**src/rtl/clkdiv_pkg.sv**
```systemverilog
// Shared constants and FSM encoding for the clock-divider arbiter.
package clkdiv_pkg;

    localparam int unsigned DEF_CLK_DIV_SIZE = 3;
    // Consecutive mismatching readback cycles tolerated before a rewrite.
    localparam int unsigned CONFIRM_TIMEOUT  = 3;

    localparam logic [1:0] ST_IDLE    = 2'd0;
    localparam logic [1:0] ST_WRITE   = 2'd1;
    localparam logic [1:0] ST_CONFIRM = 2'd2;
    localparam logic [1:0] ST_HOLD    = 2'd3;

    typedef enum logic [1:0] {
        StIdle    = ST_IDLE,
        StWrite   = ST_WRITE,
        StConfirm = ST_CONFIRM,
        StHold    = ST_HOLD
    } state_e;

endpackage

```
**src/rtl/clkdiv_arbiter_if.sv**
```systemverilog
// Requester and divider-side signals of the clock-divider arbiter.
interface clkdiv_arbiter_if import clkdiv_pkg::*; #(
    parameter int unsigned NUM_REQ      = 4,
    parameter int unsigned CLK_DIV_SIZE = DEF_CLK_DIV_SIZE
) ();

    logic [NUM_REQ-1:0]              req;
    logic [NUM_REQ*CLK_DIV_SIZE-1:0] req_div;
    logic [NUM_REQ-1:0]              grant;
    logic                            div_tick;
    logic [CLK_DIV_SIZE-1:0]         div_rb;
    logic                            div_wr;
    logic [CLK_DIV_SIZE-1:0]         div_out;

    modport master (
        output req, req_div, div_tick, div_rb,
        input  grant, div_wr, div_out
    );

    modport slave (
        input  req, req_div, div_tick, div_rb,
        output grant, div_wr, div_out
    );

endinterface

```
**src/rtl/rr_picker.sv**
```systemverilog
// Combinational round-robin picker: first set request bit at or after ptr, wrapping.
module rr_picker #(
    parameter int unsigned NUM_REQ = 4,
    localparam int unsigned IW = $clog2(NUM_REQ)
) (
    input  logic [NUM_REQ-1:0] req,
    input  logic [IW-1:0]      ptr,
    output logic [IW-1:0]      idx,
    output logic               valid
);

    logic [IW:0] pos;

    always_comb begin
        idx   = '0;
        valid = 1'b0;
        pos   = '0;
        // Scan farthest-first so the hit nearest to ptr is the last one written.
        for (int k = NUM_REQ - 1; k >= 0; k--) begin
            pos = {1'b0, ptr} + (IW + 1)'(k);
            if (pos >= (IW + 1)'(NUM_REQ)) begin
                pos = pos - (IW + 1)'(NUM_REQ);
            end
            if (req[pos[IW-1:0]]) begin
                idx   = pos[IW-1:0];
                valid = 1'b1;
            end
        end
    end

endmodule

```
**src/rtl/clkdiv_arbiter.sv**
```systemverilog
// Round-robin owner of a shared programmable clock divider: program, confirm, then hold.
module clkdiv_arbiter import clkdiv_pkg::*; #(
    parameter int unsigned NUM_REQ      = 4,
    parameter int unsigned CLK_DIV_SIZE = DEF_CLK_DIV_SIZE,
    parameter int unsigned HOLD_TICKS   = 4
) (
    input  logic             clk,
    input  logic             rst,
    clkdiv_arbiter_if.slave  bus,
    output logic             busy,
    output logic             cfg_err
);

    localparam int unsigned IW = $clog2(NUM_REQ);

    state_e                  state_q, state_d;
    logic [IW-1:0]           idx_q, idx_d;
    logic [IW-1:0]           ptr_q, ptr_d;
    logic [CLK_DIV_SIZE-1:0] div_q, div_d;
    logic [1:0]              tmr_q, tmr_d;
    logic [7:0]              cnt_q, cnt_d;
    logic                    err_q, err_d;

    logic [IW-1:0]           pick_idx;
    logic                    pick_valid;
    logic [CLK_DIV_SIZE-1:0] pick_div;
    logic [CLK_DIV_SIZE-1:0] cur_div;
    logic [NUM_REQ-1:0]      own_mask;
    logic                    others_waiting;
    logic [IW-1:0]           ptr_inc;

    rr_picker #(
        .NUM_REQ (NUM_REQ)
    ) u_rr_picker (
        .req   (bus.req),
        .ptr   (ptr_q),
        .idx   (pick_idx),
        .valid (pick_valid)
    );

    assign pick_div       = bus.req_div[pick_idx * CLK_DIV_SIZE +: CLK_DIV_SIZE];
    assign cur_div        = bus.req_div[idx_q * CLK_DIV_SIZE +: CLK_DIV_SIZE];
    assign own_mask       = NUM_REQ'(1) << idx_q;
    assign others_waiting = |(bus.req & ~own_mask);
    assign ptr_inc        = (idx_q == IW'(NUM_REQ - 1)) ? '0 : idx_q + 1'b1;

    always_comb begin
        state_d = state_q;
        idx_d   = idx_q;
        ptr_d   = ptr_q;
        div_d   = div_q;
        tmr_d   = tmr_q;
        cnt_d   = cnt_q;
        err_d   = err_q;
        unique case (state_q)
            StIdle: begin
                if (pick_valid) begin
                    idx_d   = pick_idx;
                    div_d   = pick_div;
                    state_d = StWrite;
                end
            end
            StWrite: begin
                tmr_d   = '0;
                state_d = StConfirm;
            end
            StConfirm: begin
                if (!bus.req[idx_q]) begin
                    state_d = StIdle;
                end else if (bus.div_rb == div_q) begin
                    cnt_d   = '0;
                    ptr_d   = ptr_inc;
                    state_d = StHold;
                end else if (tmr_q == 2'(CONFIRM_TIMEOUT - 1)) begin
                    err_d   = 1'b1;
                    state_d = StWrite;
                end else begin
                    tmr_d = tmr_q + 2'd1;
                end
            end
            StHold: begin
                if (bus.div_tick && (cnt_q != 8'(HOLD_TICKS))) begin
                    cnt_d = cnt_q + 8'd1;
                end
                if (!bus.req[idx_q]) begin
                    state_d = StIdle;
                end else if (cur_div != div_q) begin
                    div_d   = cur_div;
                    state_d = StWrite;
                end else if ((cnt_q == 8'(HOLD_TICKS)) && others_waiting) begin
                    state_d = StIdle;
                end
            end
            default: state_d = StIdle;
        endcase
    end

    always_ff @(posedge clk or posedge rst) begin
        if (rst) begin
            state_q <= StIdle;
            idx_q   <= '0;
            ptr_q   <= '0;
            div_q   <= '0;
            tmr_q   <= '0;
            cnt_q   <= '0;
            err_q   <= 1'b0;
        end else begin
            state_q <= state_d;
            idx_q   <= idx_d;
            ptr_q   <= ptr_d;
            div_q   <= div_d;
            tmr_q   <= tmr_d;
            cnt_q   <= cnt_d;
            err_q   <= err_d;
        end
    end

    // Outputs come from registers only, so the divider and consumers see no input glitches.
    assign bus.div_wr  = (state_q == StWrite);
    assign bus.div_out = div_q;
    assign bus.grant   = (state_q == StHold) ? own_mask : '0;
    assign busy        = (state_q != StIdle);
    assign cfg_err     = err_q;

endmodule

```
**src/flat_wrapper.sv**
```systemverilog
// flat-port wrapper written by rule: the top's interface ports become plain ports
module clkdiv_arbiter_flat import clkdiv_pkg::*;
#(
    parameter int unsigned NUM_REQ      = 4,
    parameter int unsigned CLK_DIV_SIZE = DEF_CLK_DIV_SIZE,
    parameter int unsigned HOLD_TICKS   = 4
)
  (clk, rst, busy, cfg_err, bus_req, bus_req_div, bus_div_tick, bus_div_rb, bus_grant, bus_div_wr, bus_div_out);
  clkdiv_arbiter_if #(.NUM_REQ(NUM_REQ), .CLK_DIV_SIZE(CLK_DIV_SIZE)) bus_i ();
  input  logic clk;
  input  logic rst;
  output logic busy;
  output logic cfg_err;
  input wire logic [$bits(bus_i.req)-1:0] bus_req;
  input wire logic [$bits(bus_i.req_div)-1:0] bus_req_div;
  input wire logic [$bits(bus_i.div_tick)-1:0] bus_div_tick;
  input wire logic [$bits(bus_i.div_rb)-1:0] bus_div_rb;
  output wire logic [$bits(bus_i.grant)-1:0] bus_grant;
  output wire logic [$bits(bus_i.div_wr)-1:0] bus_div_wr;
  output wire logic [$bits(bus_i.div_out)-1:0] bus_div_out;
  assign bus_i.req = bus_req;
  assign bus_i.req_div = bus_req_div;
  assign bus_i.div_tick = bus_div_tick;
  assign bus_i.div_rb = bus_div_rb;
  assign bus_grant = bus_i.grant;
  assign bus_div_wr = bus_i.div_wr;
  assign bus_div_out = bus_i.div_out;
  clkdiv_arbiter #(.NUM_REQ(NUM_REQ), .CLK_DIV_SIZE(CLK_DIV_SIZE), .HOLD_TICKS(HOLD_TICKS)) u_core (.clk(clk), .rst(rst), .bus(bus_i), .busy(busy), .cfg_err(cfg_err));
endmodule
```
**config.mk**
```make
export PLATFORM = ihp-sg13g2
export DESIGN_NAME = clkdiv_arbiter_flat
export DESIGN_NICKNAME = d
export VERILOG_FILES = /design/src/rtl/clkdiv_pkg.sv /design/src/rtl/clkdiv_arbiter_if.sv /design/src/rtl/rr_picker.sv /design/src/rtl/clkdiv_arbiter.sv /design/src/flat_wrapper.sv
export SDC_FILE = /design/constraint.sdc
export NUM_CORES = 1
export LEC_CHECK = 0
export BUFFER_PORTS_ARGS = -buffer_cell sg13g2_buf_2
export CAP_MARGIN = 10
export CORE_ASPECT_RATIO = 0.9
export CORE_MARGIN = 18
export CORE_UTILIZATION = 60
export DETAILED_ROUTE_END_ITERATION = 8
export PLACE_DENSITY = 0.84
export SYNTH_ARGS = -nofsm -noshare
export SYNTH_HDL_FRONTEND = slang
export SYNTH_SLANG_ARGS = --single-unit
```
**constraint.sdc**
```tcl
create_clock -name clk -period 3.8 [get_ports clk]
set_input_delay 0.76 -clock clk [delete_from_list [all_inputs] [get_ports clk]]
set_output_delay 0.76 -clock clk [all_outputs]
set_load 0.02 [all_outputs]
```
Word level (Yosys, flattened, before mapping)
Index checks and enable logic that the tools add are counted.
{"block": "op_classes", "eq_ne": 19, "n_shift": 3, "add_sub_neg": 10, "bitwise_logic": 3, "reduce_logical": 15, "n_mul": 2, "magnitude_cmp": 9, "n_mux": 44}
{"operator": "$mux 2", "count": 19}
{"operator": "$mux 8", "count": 3}
{"operator": "$shiftx 12x5->3", "count": 2}
{"operator": "$pmux 8 s2", "count": 1}
{"operator": "$reduce_and 4->1", "count": 4}
{"operator": "$lt 2x3->1 const B", "count": 5}
{"operator": "$ne 2x1->1 const B", "count": 6}
{"operator": "$bmux 1 s2", "count": 5}
{"operator": "$ge 3x3->1 const B", "count": 3}
{"operator": "$mux 1", "count": 9}
{"operator": "$mux 3", "count": 3}
{"operator": "$add 8x1->8 const B", "count": 1}
{"operator": "$eq 2x2->1 const B", "count": 4}
{"operator": "$eq 8x3->1 const B", "count": 1}
{"operator": "$mul 2x2->4 const B", "count": 2}
{"operator": "$ne 4x4->1 const B", "count": 2}
{"operator": "$ne 8x3->1 const B", "count": 1}
{"operator": "$pmux 2 s4", "count": 1}
{"operator": "$reduce_bool 2->1", "count": 4}
{"operator": "$sub 2x1->2 const B", "count": 4}
{"operator": "$add 2x2->3 const B", "count": 2}
{"operator": "$pmux 3 s2", "count": 1}
{"operator": "$reduce_and 3->1", "count": 2}
{"operator": "$add 2x1->2 const B", "count": 2}
{"operator": "other kinds (16)", "count": 18}
{"block": "word_totals", "register_bits": 20, "input_bits": 22}

Depth between registers and ports, before layout
Gate-level depths: netlist of run 1.
{"block": "logic_depth", "depth_word": 13, "depth_mapped": 8}

Hierarchy
Synthesis of run 1 repeated with hierarchy kept, for this count alone.
{"block": "unflattened", "hier_cells": 178, "hier_area_um2": 2776.0}
{"mod": "clkdiv_arbiter", "n_inst": 1, "cells_per_inst": 165, "area_each_um2": 2641.7}
{"mod": "rr_picker", "n_inst": 1, "cells_per_inst": 13, "area_each_um2": 134.3}

Worst setup path after synthesis of run 1
Ideal clock, no wire load.
{"block": "synth_path", "path_kind": "input to register", "start": "input port bus_req[2]", "end": "register u_core.div_q[0], in the netlist u_core.bus.div_out[0]", "required_time_ns": 3.681, "arrival_ns": 1.577, "slack_ns": 2.104, "setup_ns": 0.119, "n_path_buf": 0, "cell_stages": 6, "path_cell_list": "nor2b_1 -> a221oi_1 -> or3_2 -> o21ai_1 -> a221oi_1 -> mux2_1"}
{"block": "synth_between", "elab_chain_cells": 10, "elab_cells_between_ends": 25, "cone_classes": "1 x mul; 2 x eq/ne; 1 x shift; 20 x mux; 1 x reduce/logical"}
{"item": "from (decl)", "line_no": "flat_wrapper.sv:14", "text": "input wire logic [$bits(bus_i.req)-1:0] bus_req;"}
{"item": "$bmux 1 s2", "line_no": "rr_picker.sv:24", "text": "if (req[pos[IW-1:0]]) begin"}
{"item": "$mux 1 (implied by the code)", "line_no": "rr_picker.sv:24"}
{"item": "$mux 2 (4 in a row)", "line_no": "rr_picker.sv:24"}
{"item": "$mul 2x2->4", "line_no": "clkdiv_arbiter.sv:41", "text": "assign pick_div = bus.req_div[pick_idx * CLK_DIV_SIZE +: CLK_DIV_SIZE];"}
{"item": "$shiftx 12x5->3", "line_no": "clkdiv_arbiter.sv:41"}
{"item": "$mux 3", "line_no": "clkdiv_arbiter.sv:57", "text": "if (pick_valid) begin"}
{"item": "$pmux 3 s2", "line_no": "clkdiv_arbiter.sv:55", "text": "unique case (state_q)"}
{"item": "to (signal assigned)", "line_no": "clkdiv_arbiter.sv:111", "text": "div_q <= div_d;"}
{"item": "to (decl)", "line_no": "clkdiv_arbiter.sv:19", "text": "logic [CLK_DIV_SIZE-1:0] div_q, div_d;"}
Several ways; a longest one is shown, not always the timed one. The select of a mux whose other input is x is not followed.
A chain may end at the register's enable or synchronous reset.

Worst setup path after layout of run 1
{"block": "layout_path", "start": "register u_core.idx_q[0]", "end": "output port bus_grant[3]"}
{"block": "layout_between", "elab_chain_cells": 2}
{"item": "from (decl)", "line_no": "clkdiv_arbiter.sv:17", "text": "logic [IW-1:0] idx_q, idx_d;"}
{"item": "from (signal assigned)", "line_no": "clkdiv_arbiter.sv:109", "text": "idx_q <= idx_d;"}
{"item": "$shl 1x2->4", "line_no": "clkdiv_arbiter.sv:43", "text": "assign own_mask = NUM_REQ'(1) << idx_q;"}
{"item": "$mux 4", "line_no": "clkdiv_arbiter.sv:121", "text": "assign bus.grant = (state_q == StHold) ? own_mask : '0;"}
{"item": "to (decl)", "line_no": "flat_wrapper.sv:18", "text": "output wire logic [$bits(bus_i.grant)-1:0] bus_grant;"}
No other way between the ends.

==> results.txt, run 1 <==
Metal3 Routed Length = 2280 um
Antenna diodes = 0
Max VDD drop = 2.35 mV
H-tree levels = 2
critical path startpoint category = flop
Worst Hold Class = reg -> reg
DRT Metal2 WL = 2910 um
WS Path Type = reg -> out
Synth Flop Type = dfrbpq_1
Syn. warnings = 1
final HPWL from detailed placement = 4490 um
outcome = finished, final reports clean
Overflow after GRT = 0
DRT Pass-1 Iters = 4
worst skew pair latency = 0.19 ns
Post-Syn Nets = 201
combinational power share = 0.463
Hold Vio Cnt, Final = 0
fin crit period = 1.80 ns
via count = 1483
post-route setup TNS = 0 ns
RSZ-0062 raised after global routing = no
number of global-route vias before repair = 1442
RePlAce Congestion = 0.501
initial antenna violation count = 0
final hold slack = 0.300 ns
most frequent cells in the layout = buf_2 (31), o21ai_1 (27), dfrbpq_1 (20)
Max Slew Vio Count = 0
clock slew at reported path FFs = 0.04 ns
tap cells = 0
# fillers = 215
cts repair resizes = 0
Worst EP required = 3.04 ns
switch share = 0.341
number of I/O pins = 32
Total GRT Usage = 0.0749
Syn Area/Cell = 15.0 um2
fmax = 557 MHz
P_sw = 0.000345 W
Core Rows = 16
core area = 0.00424 mm2
Metal4 WL = 314 um
Largest stage delay, worst path = 0.22 ns
NumNets Final = 242
crit-path leading delay family = buffers and inverters
Residual DRC = 0
CP endpoint kind = output port
CTS tree = built
P per Cell Area = 335 mW/mm2
max cap viols = 0
CTS Sinks = 20
worst-margin pin slew = 0.383 ns
Seq/Total Area, Yosys = 0.365
Clock power frac = 0.092
Worst Skew = 0.00240 ns
IO buf count = 31
1st-iter DRT viols = 204
Rel. slew slack = 0.847
Crit path arrival time = 1.04 ns
Root Buffer = buf_4
Chip Height = 99.5 um
pins over their fanout limit = 0
Initial Utilization = 0.634
CP max stage cell = buf_1
Setup violations, final = 0
share of cells above drive strength 1 = 0.202
Netlist cell types = 30
DRT antenna net count = 0
most common cell after layout, fill and taps aside = buf_2
Area growth syn-to-layout = 12.4%
CP Max Fanout = 8
Syn Std Cell Area = 0.00269 mm2
largest net degree at the start of global routing = 9
Routed WL per cell = 25.2 um
cts hold-fix bufs = 0
worst-path cell chain = buf_1 -> inv_1 -> nor3_1 -> buf_2
drt total wl = 5500 um
Synth Instances = 179
DR top layer = Metal4
Vias/cell = 6.80
Setup Buffers After CTS = 0
CP bufs+invs = 3
Reg power frac = 0.446
P_int = 0.000667 W
flops & latches, synth = 20
Die X = 107 um
clk buf depth = 2
CTS Buf Count = 5
final critical-path share of the clock period = 0.473
P_leak = 91.8 nW
first-pass GRT wire length = 8610 um
Die Area = 0.0106 mm2
-- worst register-to-register path: stages, from the launching register on --
cell      delay, ns
dfrbpq_1       0.21
buf_1          0.22
mux4_1         0.21
nor2b_1        0.18
a22oi_1        0.20
nor3_1         0.19
a21oi_1        0.07
o21ai_1        0.10
-- registers in the layout, summed over array words and instances (netlist names) --
register,flops
u_core.bus.div_out,3
u_core.ptr_q,2
u_core.cfg_err,1
u_core.idx_q,2
u_core.cnt_q,8
u_core.tmr_q,2
u_core.state_q,2
-- final timing paths --
path / from / end / slack (ns) / cells after the start
min in group asynchronous: rst / u_core.cnt_q[6] / 0.88 / 2
max in group asynchronous: rst / u_core.bus.div_out[2] / 2.63 / 3
setup / recovery: u_core.idx_q[0] / bus_grant[3] / 2.00 / 4
hold / removal: u_core.cfg_err / u_core.cfg_err / 0.30 / 1
hold reg to reg: u_core.cfg_err / u_core.cfg_err / 0.30 / 1
setup reg to reg: u_core.idx_q[0] / u_core.cnt_q[2] / 2.30 / 7
-- cells by family after synthesis --
kind of cell / synth area share
AND/OR/NAND/NOR: 0.271
AO/OA/AOI/OAI: 0.185
flip-flops: 0.365
buffers and inverters: 0.0500
multiplexers: 0.0912
XOR/XNOR: 0.0378
-- Yosys cell counts, types with 3 or more instances --
master	number	area (um2)
a21o_1	6	76.2
a21oi_1	7	63.5
a221oi_1	4	58.1
a22oi_1	5	54.2
and2_1	7	63.5
and3_1	3	38.1
dfrbpq_1	20	980
inv_1	9	49.0
mux2_1	4	72.6
mux4_1	4	152
nand2_1	9	65.3
nand2b_1	11	99.8
nand4_1	3	32.7
nor2_1	19	138
nor2b_1	6	54.4
nor3_1	8	72.6
o21ai_1	27	245
or3_2	6	87.1
xnor2_1	4	58.1
xor2_1	3	43.5
-- through the flow --
step | cell area, um2 | worst slack [ns] | std cells | total power [W] | utilization
3_5_place_dp | 2950 | 1.84 | 213 | 0.000916 | 0.695
6_report | 3020 | 2.00 | 218 | 0.00101 | 0.712
2_1_floorplan | 2690 | 2.10 | 179 | 0.000812 | -
3_3_place_gp | 2950 | 1.90 | 213 | 0.000891 | 0.695
4_1_cts | 3020 | 2.00 | 218 | 0.00101 | 0.712
5_1_grt | 3020 | 1.87 | 218 | 0.00107 | 0.712
-- layer usage --
metal	track usage	vias up
Metal5	0	-
Metal4	0.00188	0
Metal3	0.107	70
Metal2	0.203	676
Metal1	-	737
-- power groups by stage --
stage          Combinational, W  Sequential, W  Clock (W)
2_1_floorplan          0.000367       0.000445          0
3_3_place_gp           0.000443       0.000448          0
3_5_place_dp           0.000463       0.000453          0
4_1_cts                0.000467       0.000450  0.0000961
5_1_grt                0.000511       0.000460   0.000103
6_report               0.000468       0.000451  0.0000927
-- layout make-up --
class	count	area, um2	share of cell area
Clock buffer	5	72.6	0.0240
Sequential cell	20	980	0.325
Inverter	9	49.0	0.0162
Timing Repair Buffer	40	347	0.115
Multi-Input combinational cell	144	1570	0.520
No activity file was read; power rests on OpenSTA's default activity.
==> run 2, diff against run 1 <==
--- a/config.mk
+++ b/config.mk
@@ -5,13 +5,14 @@
 export SDC_FILE = /design/constraint.sdc
 export NUM_CORES = 1
 export LEC_CHECK = 0
+export ABC_AREA = 1
 export BUFFER_PORTS_ARGS = -buffer_cell sg13g2_buf_2
 export CAP_MARGIN = 10
 export CORE_ASPECT_RATIO = 0.9
 export CORE_MARGIN = 18
-export CORE_UTILIZATION = 60
+export CORE_UTILIZATION = 52
 export DETAILED_ROUTE_END_ITERATION = 8
-export PLACE_DENSITY = 0.84
+export PLACE_DENSITY = 0.76
 export SYNTH_ARGS = -nofsm -noshare
 export SYNTH_HDL_FRONTEND = slang
 export SYNTH_SLANG_ARGS = --single-unit
==> constraint.sdc (replaced) <==
create_clock -name clk -period 1.5 [get_ports clk]
set_input_delay 0.3 -clock clk [delete_from_list [all_inputs] [get_ports clk]]
set_output_delay 0.3 -clock clk [all_outputs]
set_load 0.02 [all_outputs]
==> run 2 against run 1 <==
Critical path depth increased by 8. Combinational power increased to 3.3 times the previous value. Clock-buffer cell count unchanged. Sequential share of layout area decreased by 2.9 points. Critical path type is now reg -> reg. Highest routed layer unchanged.
==> results.txt, run 2 <==
CTS Sinks = 20
CP endpoint kind = flop
post-route core utilization = 0.621
IO buf count = 31
CTS tree = built
post-synth top area share = 0.334
Routed WL per cell = 19.1 um
Synth top cells by count = nand2_1 (44), inv_1 (38), nor2_1 (30), nand3_1 (24), dfrbpq_1 (20)
outcome = finished, final reports clean
RePlAce Congestion = 0.491
most frequent cells in the layout = nand2_1 (44), inv_1 (37), buf_2 (31)
Worst EP required = 1.57 ns
flops & latches, synth = 20
fmax = 719 MHz
RSZ-0062 raised after global routing = no
Netlist cell types = 26
Overflow after GRT = 0
max cap viols = 0
initial antenna violation count = 0
Worst Skew = 0.00529 ns
Synth Instances = 248
NumNets Final = 319
count leader, synth = nand2_1
P per Cell Area = 894 mW/mm2
critical path startpoint category = flop
Syn Area/Cell = 11.8 um2
Post-Syn Nets = 270
Area growth syn-to-layout = 13.2%
Total GRT Usage = 0.0641
worst skew pair latency = 0.18 ns
synth top area cells = dfrbpq_1 (33%), nand2_1 (11%), nor2_1 (7.4%), nand3_1 (7.4%), inv_1 (7.0%)
Root Buffer = buf_4
most common cell after layout, fill and taps aside = nand2_1
Die X = 115 um
Worst Hold Class = reg -> reg
Max Slew Vio Count = 0
drt total wl = 5630 um
Yosys top cell by area = dfrbpq_1
pins over their fanout limit = 0
DRT Pass-1 Iters = 4
largest net degree at the start of global routing = 9
Antenna diodes = 0
1st-iter DRT viols = 65
H-tree levels = 2
Synth Flop Type = dfrbpq_1
clock slew at reported path FFs = 0.04 ns
post-route setup TNS = 0 ns
WS Path Type = reg -> reg
cts hold-fix bufs = 0
CTS Buf Count = 5
worst-margin pin slew = 0.250 ns
number of I/O pins = 32
Hold Vio Cnt, Final = 0
Syn. warnings = 1
P_leak = 139 nW
fin crit period = 1.39 ns
Initial Utilization = 0.548
Setup violations, final = 0
Chip Height = 107 um
final critical-path share of the clock period = 0.927
# fillers = 319
first-pass GRT wire length = 9170 um
DRT antenna net count = 0
Syn Std Cell Area = 0.00294 mm2
Largest register FFs = 8
Seq/Total Area, Yosys = 0.334
via count = 1609
share of cells above drive strength 1 = 0.231
final hold slack = 0.290 ns
Max VDD drop = 8.24 mV
clk buf depth = 2
Vias/cell = 5.45
number of global-route vias before repair = 1701
tap cells = 0
Die Area = 0.0124 mm2
core area = 0.00536 mm2
CP Max Fanout = 5
Rel. slew slack = 0.900
Crit path arrival time = 1.46 ns
final HPWL from detailed placement = 4590 um
Residual DRC = 0
register with the most flip-flops = u_core.cnt_q
Core Rows = 18
run 2: worst max-delay path, cell delays in order (launching register included):
cell and delay, ns:
dfrbpq_1 0.24, inv_2 0.05, nor2_2 0.05, inv_1 0.10
nor2_1 0.06, nor3_2 0.13, xor2_1 0.13, nand3_1 0.15
nor2_2 0.14, buf_1 0.10, a21oi_1 0.04, nand2_1 0.05
nand2b_1 0.05
run 2: metrics by stage:
step / setup slack (ns) / area (um2) / cells / power, W
2_1_floorplan: 0.347 / 2940 / 248 / 0.00238
3_3_place_gp: 0.116 / 3200 / 284 / 0.00266
3_5_place_dp: 0.116 / 3200 / 284 / 0.00268
4_1_cts: 0.0984 / 3270 / 289 / 0.00293
5_1_grt: 0.00165 / 3320 / 295 / 0.00320
6_report: 0.110 / 3320 / 295 / 0.00297
run 2: layer usage:
| metal | track usage | routed length [um] |
|---|---|---|
| Metal3 | 0.111 | 2630 |
| Metal4 | 0 | 86 |
| Metal5 | 0 | 0 |
| Metal2 | 0.151 | 2910 |
run 2: final cells by class:
type                    instances  area [um2]  share of cell area
inverters                      43         245              0.0737
multi-input cells             182        1640               0.493
flip-flops and latches         20         983               0.296
repair buffers                 45         383               0.115
clock buffers                   5        72.6              0.0218
run 2: power breakdown:
part	internal, W	switching (W)
logic	0.000602	0.000932
clock network	0.000122	0.000111
registers	0.00105	0.000149
run 2: cells by family after synthesis:
family	count (synthesis)	share of synthesized area
simple gates	147	0.432
buf+inv	46	0.108
compound gates	27	0.0870
flops	20	0.334
xor+xnor	8	0.0395
run 2: worst paths after layout:
| path | from | endpoint | slack, ns | depth (start not counted) |
|---|---|---|---|---|
| hold reg to reg | u_core.cfg_err | u_core.cfg_err | 0.29 | 1 |
| setup reg to reg | u_core.idx_q[1] | u_core.state_q[0] | 0.11 | 12 |
| setup / recovery | u_core.idx_q[1] | u_core.state_q[0] | 0.11 | 12 |
| max in group asynchronous | rst | u_core.cnt_q[3] | 0.78 | 3 |
| min in group asynchronous | rst | u_core.bus.div_out[2] | 0.42 | 2 |
| hold / removal | u_core.cfg_err | u_core.cfg_err | 0.29 | 1 |
run 2: repair_timing:
item                                    CTS  global route
gates resized for setup                   0             3
endpoints found under the setup margin    0             7
setup buffers                             0             6
==> run 3, diff against run 2 <==
==> constraint.sdc (replaced) <==
create_clock -name clk -period 1.2 [get_ports clk]
set_input_delay 0.24 -clock clk [delete_from_list [all_inputs] [get_ports clk]]
set_output_delay 0.24 -clock clk [all_outputs]
set_load 0.02 [all_outputs]
==> run 3 against run 2 <==
The run now ends with setup timing unresolved. Worst setup slack worse by 0.22 ns. Clock skew barely moved. Maximum frequency rose by 6.5%. Register-to-register slack got worse by 0.22 ns. Sequential share of layout area down 4.4 points. Final area increased by 18%. First-iteration DRC count rose by 23%. Sequential cell count unchanged. Clock power increased by 29%. Critical path depth fell by 1. Sequential power is 23% higher. Worst hold slack better by 0.0020 ns. Highest routed layer unchanged.
==> results.txt, run 3 (synthesized netlist as in run 2, its figures left out) <==
Chip Height = 107 um
CTS Buf Count = 5
WHS Path Cells = 1
Max VDD drop = 11.9 mV
number of global-route vias before repair = 1844
IO buf count = 31
CTS Sinks = 20
DRT Pass-1 Iters = 4
RSZ-0062 raised after global routing = yes
core area = 0.00536 mm2
P per Cell Area = 1110 mW/mm2
Metal4 Track Usage GR = 0
failing checks = setup timing
post-route core utilization = 0.731
final critical-path share of the clock period = 1.09
Rel. slew slack = 0.916
Setup crit start = u_core.idx_q[0]
R2R Path Start = u_core.idx_q[0]
Total GRT Usage = 0.0728
cts hold-fix bufs = 0
most common cell after layout, fill and taps aside = buf_1
final worst setup slack = -0.106 ns
Core Rows = 18
Overflow after GRT = 0
R2R depth = 11
final HPWL from detailed placement = 4900 um
Vias/cell = 5.36
max cap viols = 0
Hold Vio Cnt, Final = 0
number of I/O pins = 32
worst-margin pin slew = 0.209 ns
Metal3 usage = 0.113
Max Slew Vio Count = 0
Worst EP required = 1.28 ns
P_leak = 114 nW
Routed WL per cell = 18.2 um
CTS tree = built
worst skew pair latency = 0.19 ns
CP Max Fanout = 5
pins over their fanout limit = 0
clock slew at reported path FFs = 0.04 ns
fmax = 766 MHz
Largest register FFs = 8
clk buf depth = 2
outcome = finished with violations
Area growth syn-to-layout = 33.4%
crit path to = u_core.bus.div_out[0]
Worst Hold Class = reg -> reg
critical path startpoint category = flop
NumNets Final = 381
DRT antenna net count = 0
Setup violations, final = 11
post-route setup TNS = -0.766 ns
GRT Max-Usage Layer = Metal2
RePlAce Congestion = 0.505
first-pass GRT wire length = 10300 um
tap cells = 0
Die Area = 0.0124 mm2
via count = 1915
Root Buffer = buf_4
FF-to-FF setup slack = -0.11 ns
Metal2 Use GR = 0.192
Initial Utilization = 0.548
reg-to-reg endpoint = u_core.bus.div_out[0]
initial antenna violation count = 0
drt total wl = 6500 um
1st-iter DRT viols = 80
Die X = 115 um
CP endpoint kind = flop
register with the most flip-flops = u_core.cnt_q
Residual DRC = 0
WS Path Type = reg -> reg
Antenna diodes = 0
H-tree levels = 2
fin crit period = 1.31 ns
largest net degree at the start of global routing = 9
Worst Skew = 0.00488 ns
most frequent cells in the layout = buf_1 (65), buf_2 (40), nand2_1 (38)
share of cells above drive strength 1 = 0.286
Crit path arrival time = 1.39 ns
run 3: cell types whose count changed in the layout (fill, tap and decap cells not counted), moves of 6 or more:
cell,before,now
buf_2,31,40
buf_1,14,65
nand2_1,44,38
a21oi_1,12,5
nand2_2,13,19
a21oi_2,0,7
run 3: area by class of cell:
type / count / area, um2
Clock buffer: 5 / 72.6
Multi-Input combinational cell: 182 / 1730
Fill cell: 259 / 1440
Inverter: 43 / 259
Timing Repair Buffer: 107 / 873
Sequential cell: 20 / 985
run 3: routing by layer:
layer / routed length, um / vias up
Metal2: 3370 / 844
Metal4: 236 / 0
Metal5: 0 / -
Metal3: 2890 / 55
Metal1: - / 1016
run 3: power by group:
part	switching [W]	internal, W	total (W)
combinational	0.00144	0.00112	0.00256
sequential	0.000164	0.00132	0.00148
clock	0.000149	0.000153	0.000302
run 3: critical path, stage by stage (launching register included):
cell and delay, ns:
dfrbpq_2 0.24, inv_4 0.04, nor2_2 0.12, a22oi_1 0.10
nand3_1 0.09, xnor2_1 0.10, nand3_1 0.15, nor2_2 0.13
buf_1 0.10, nor3_1 0.04, nand2_1 0.05, nand2_1 0.04
run 3: how the worst min path moves through the flow:
stage | start | to | slack (ns)
2_1_floorplan | u_core.cnt_q[0] | u_core.cnt_q[0] | 0.28
3_3_place_gp | u_core.cfg_err | u_core.cfg_err | 0.28
3_5_place_dp | u_core.cfg_err | u_core.cfg_err | 0.28
4_1_cts | u_core.cfg_err | u_core.cfg_err | 0.30
5_1_grt | u_core.cfg_err | u_core.cfg_err | 0.30
6_report | u_core.cfg_err | u_core.cfg_err | 0.29
run 3: timing repair:
item / 4_1_cts / 5_1_grt
setup buffers: 15 / 12
endpoints found under the setup margin: 12 / 21
resized for setup: 6 / 31
pin swaps: 8 / 17
run 3: metrics by stage:
stage / area, um2 / power, W / setup WS (ns) / std cells / hold WS, ns
floorplan: 2940 / 0.00298 / 0.0473 / 248 / 0.278
CTS: 3730 / 0.00405 / -0.0805 / 347 / 0.296
finish: 3920 / 0.00434 / -0.106 / 357 / 0.292
global route: 3920 / 0.00468 / -0.187 / 357 / 0.304
detailed placement: 3530 / 0.00364 / -0.107 / 327 / 0.283
global placement: 3530 / 0.00359 / -0.0822 / 327 / 0.278
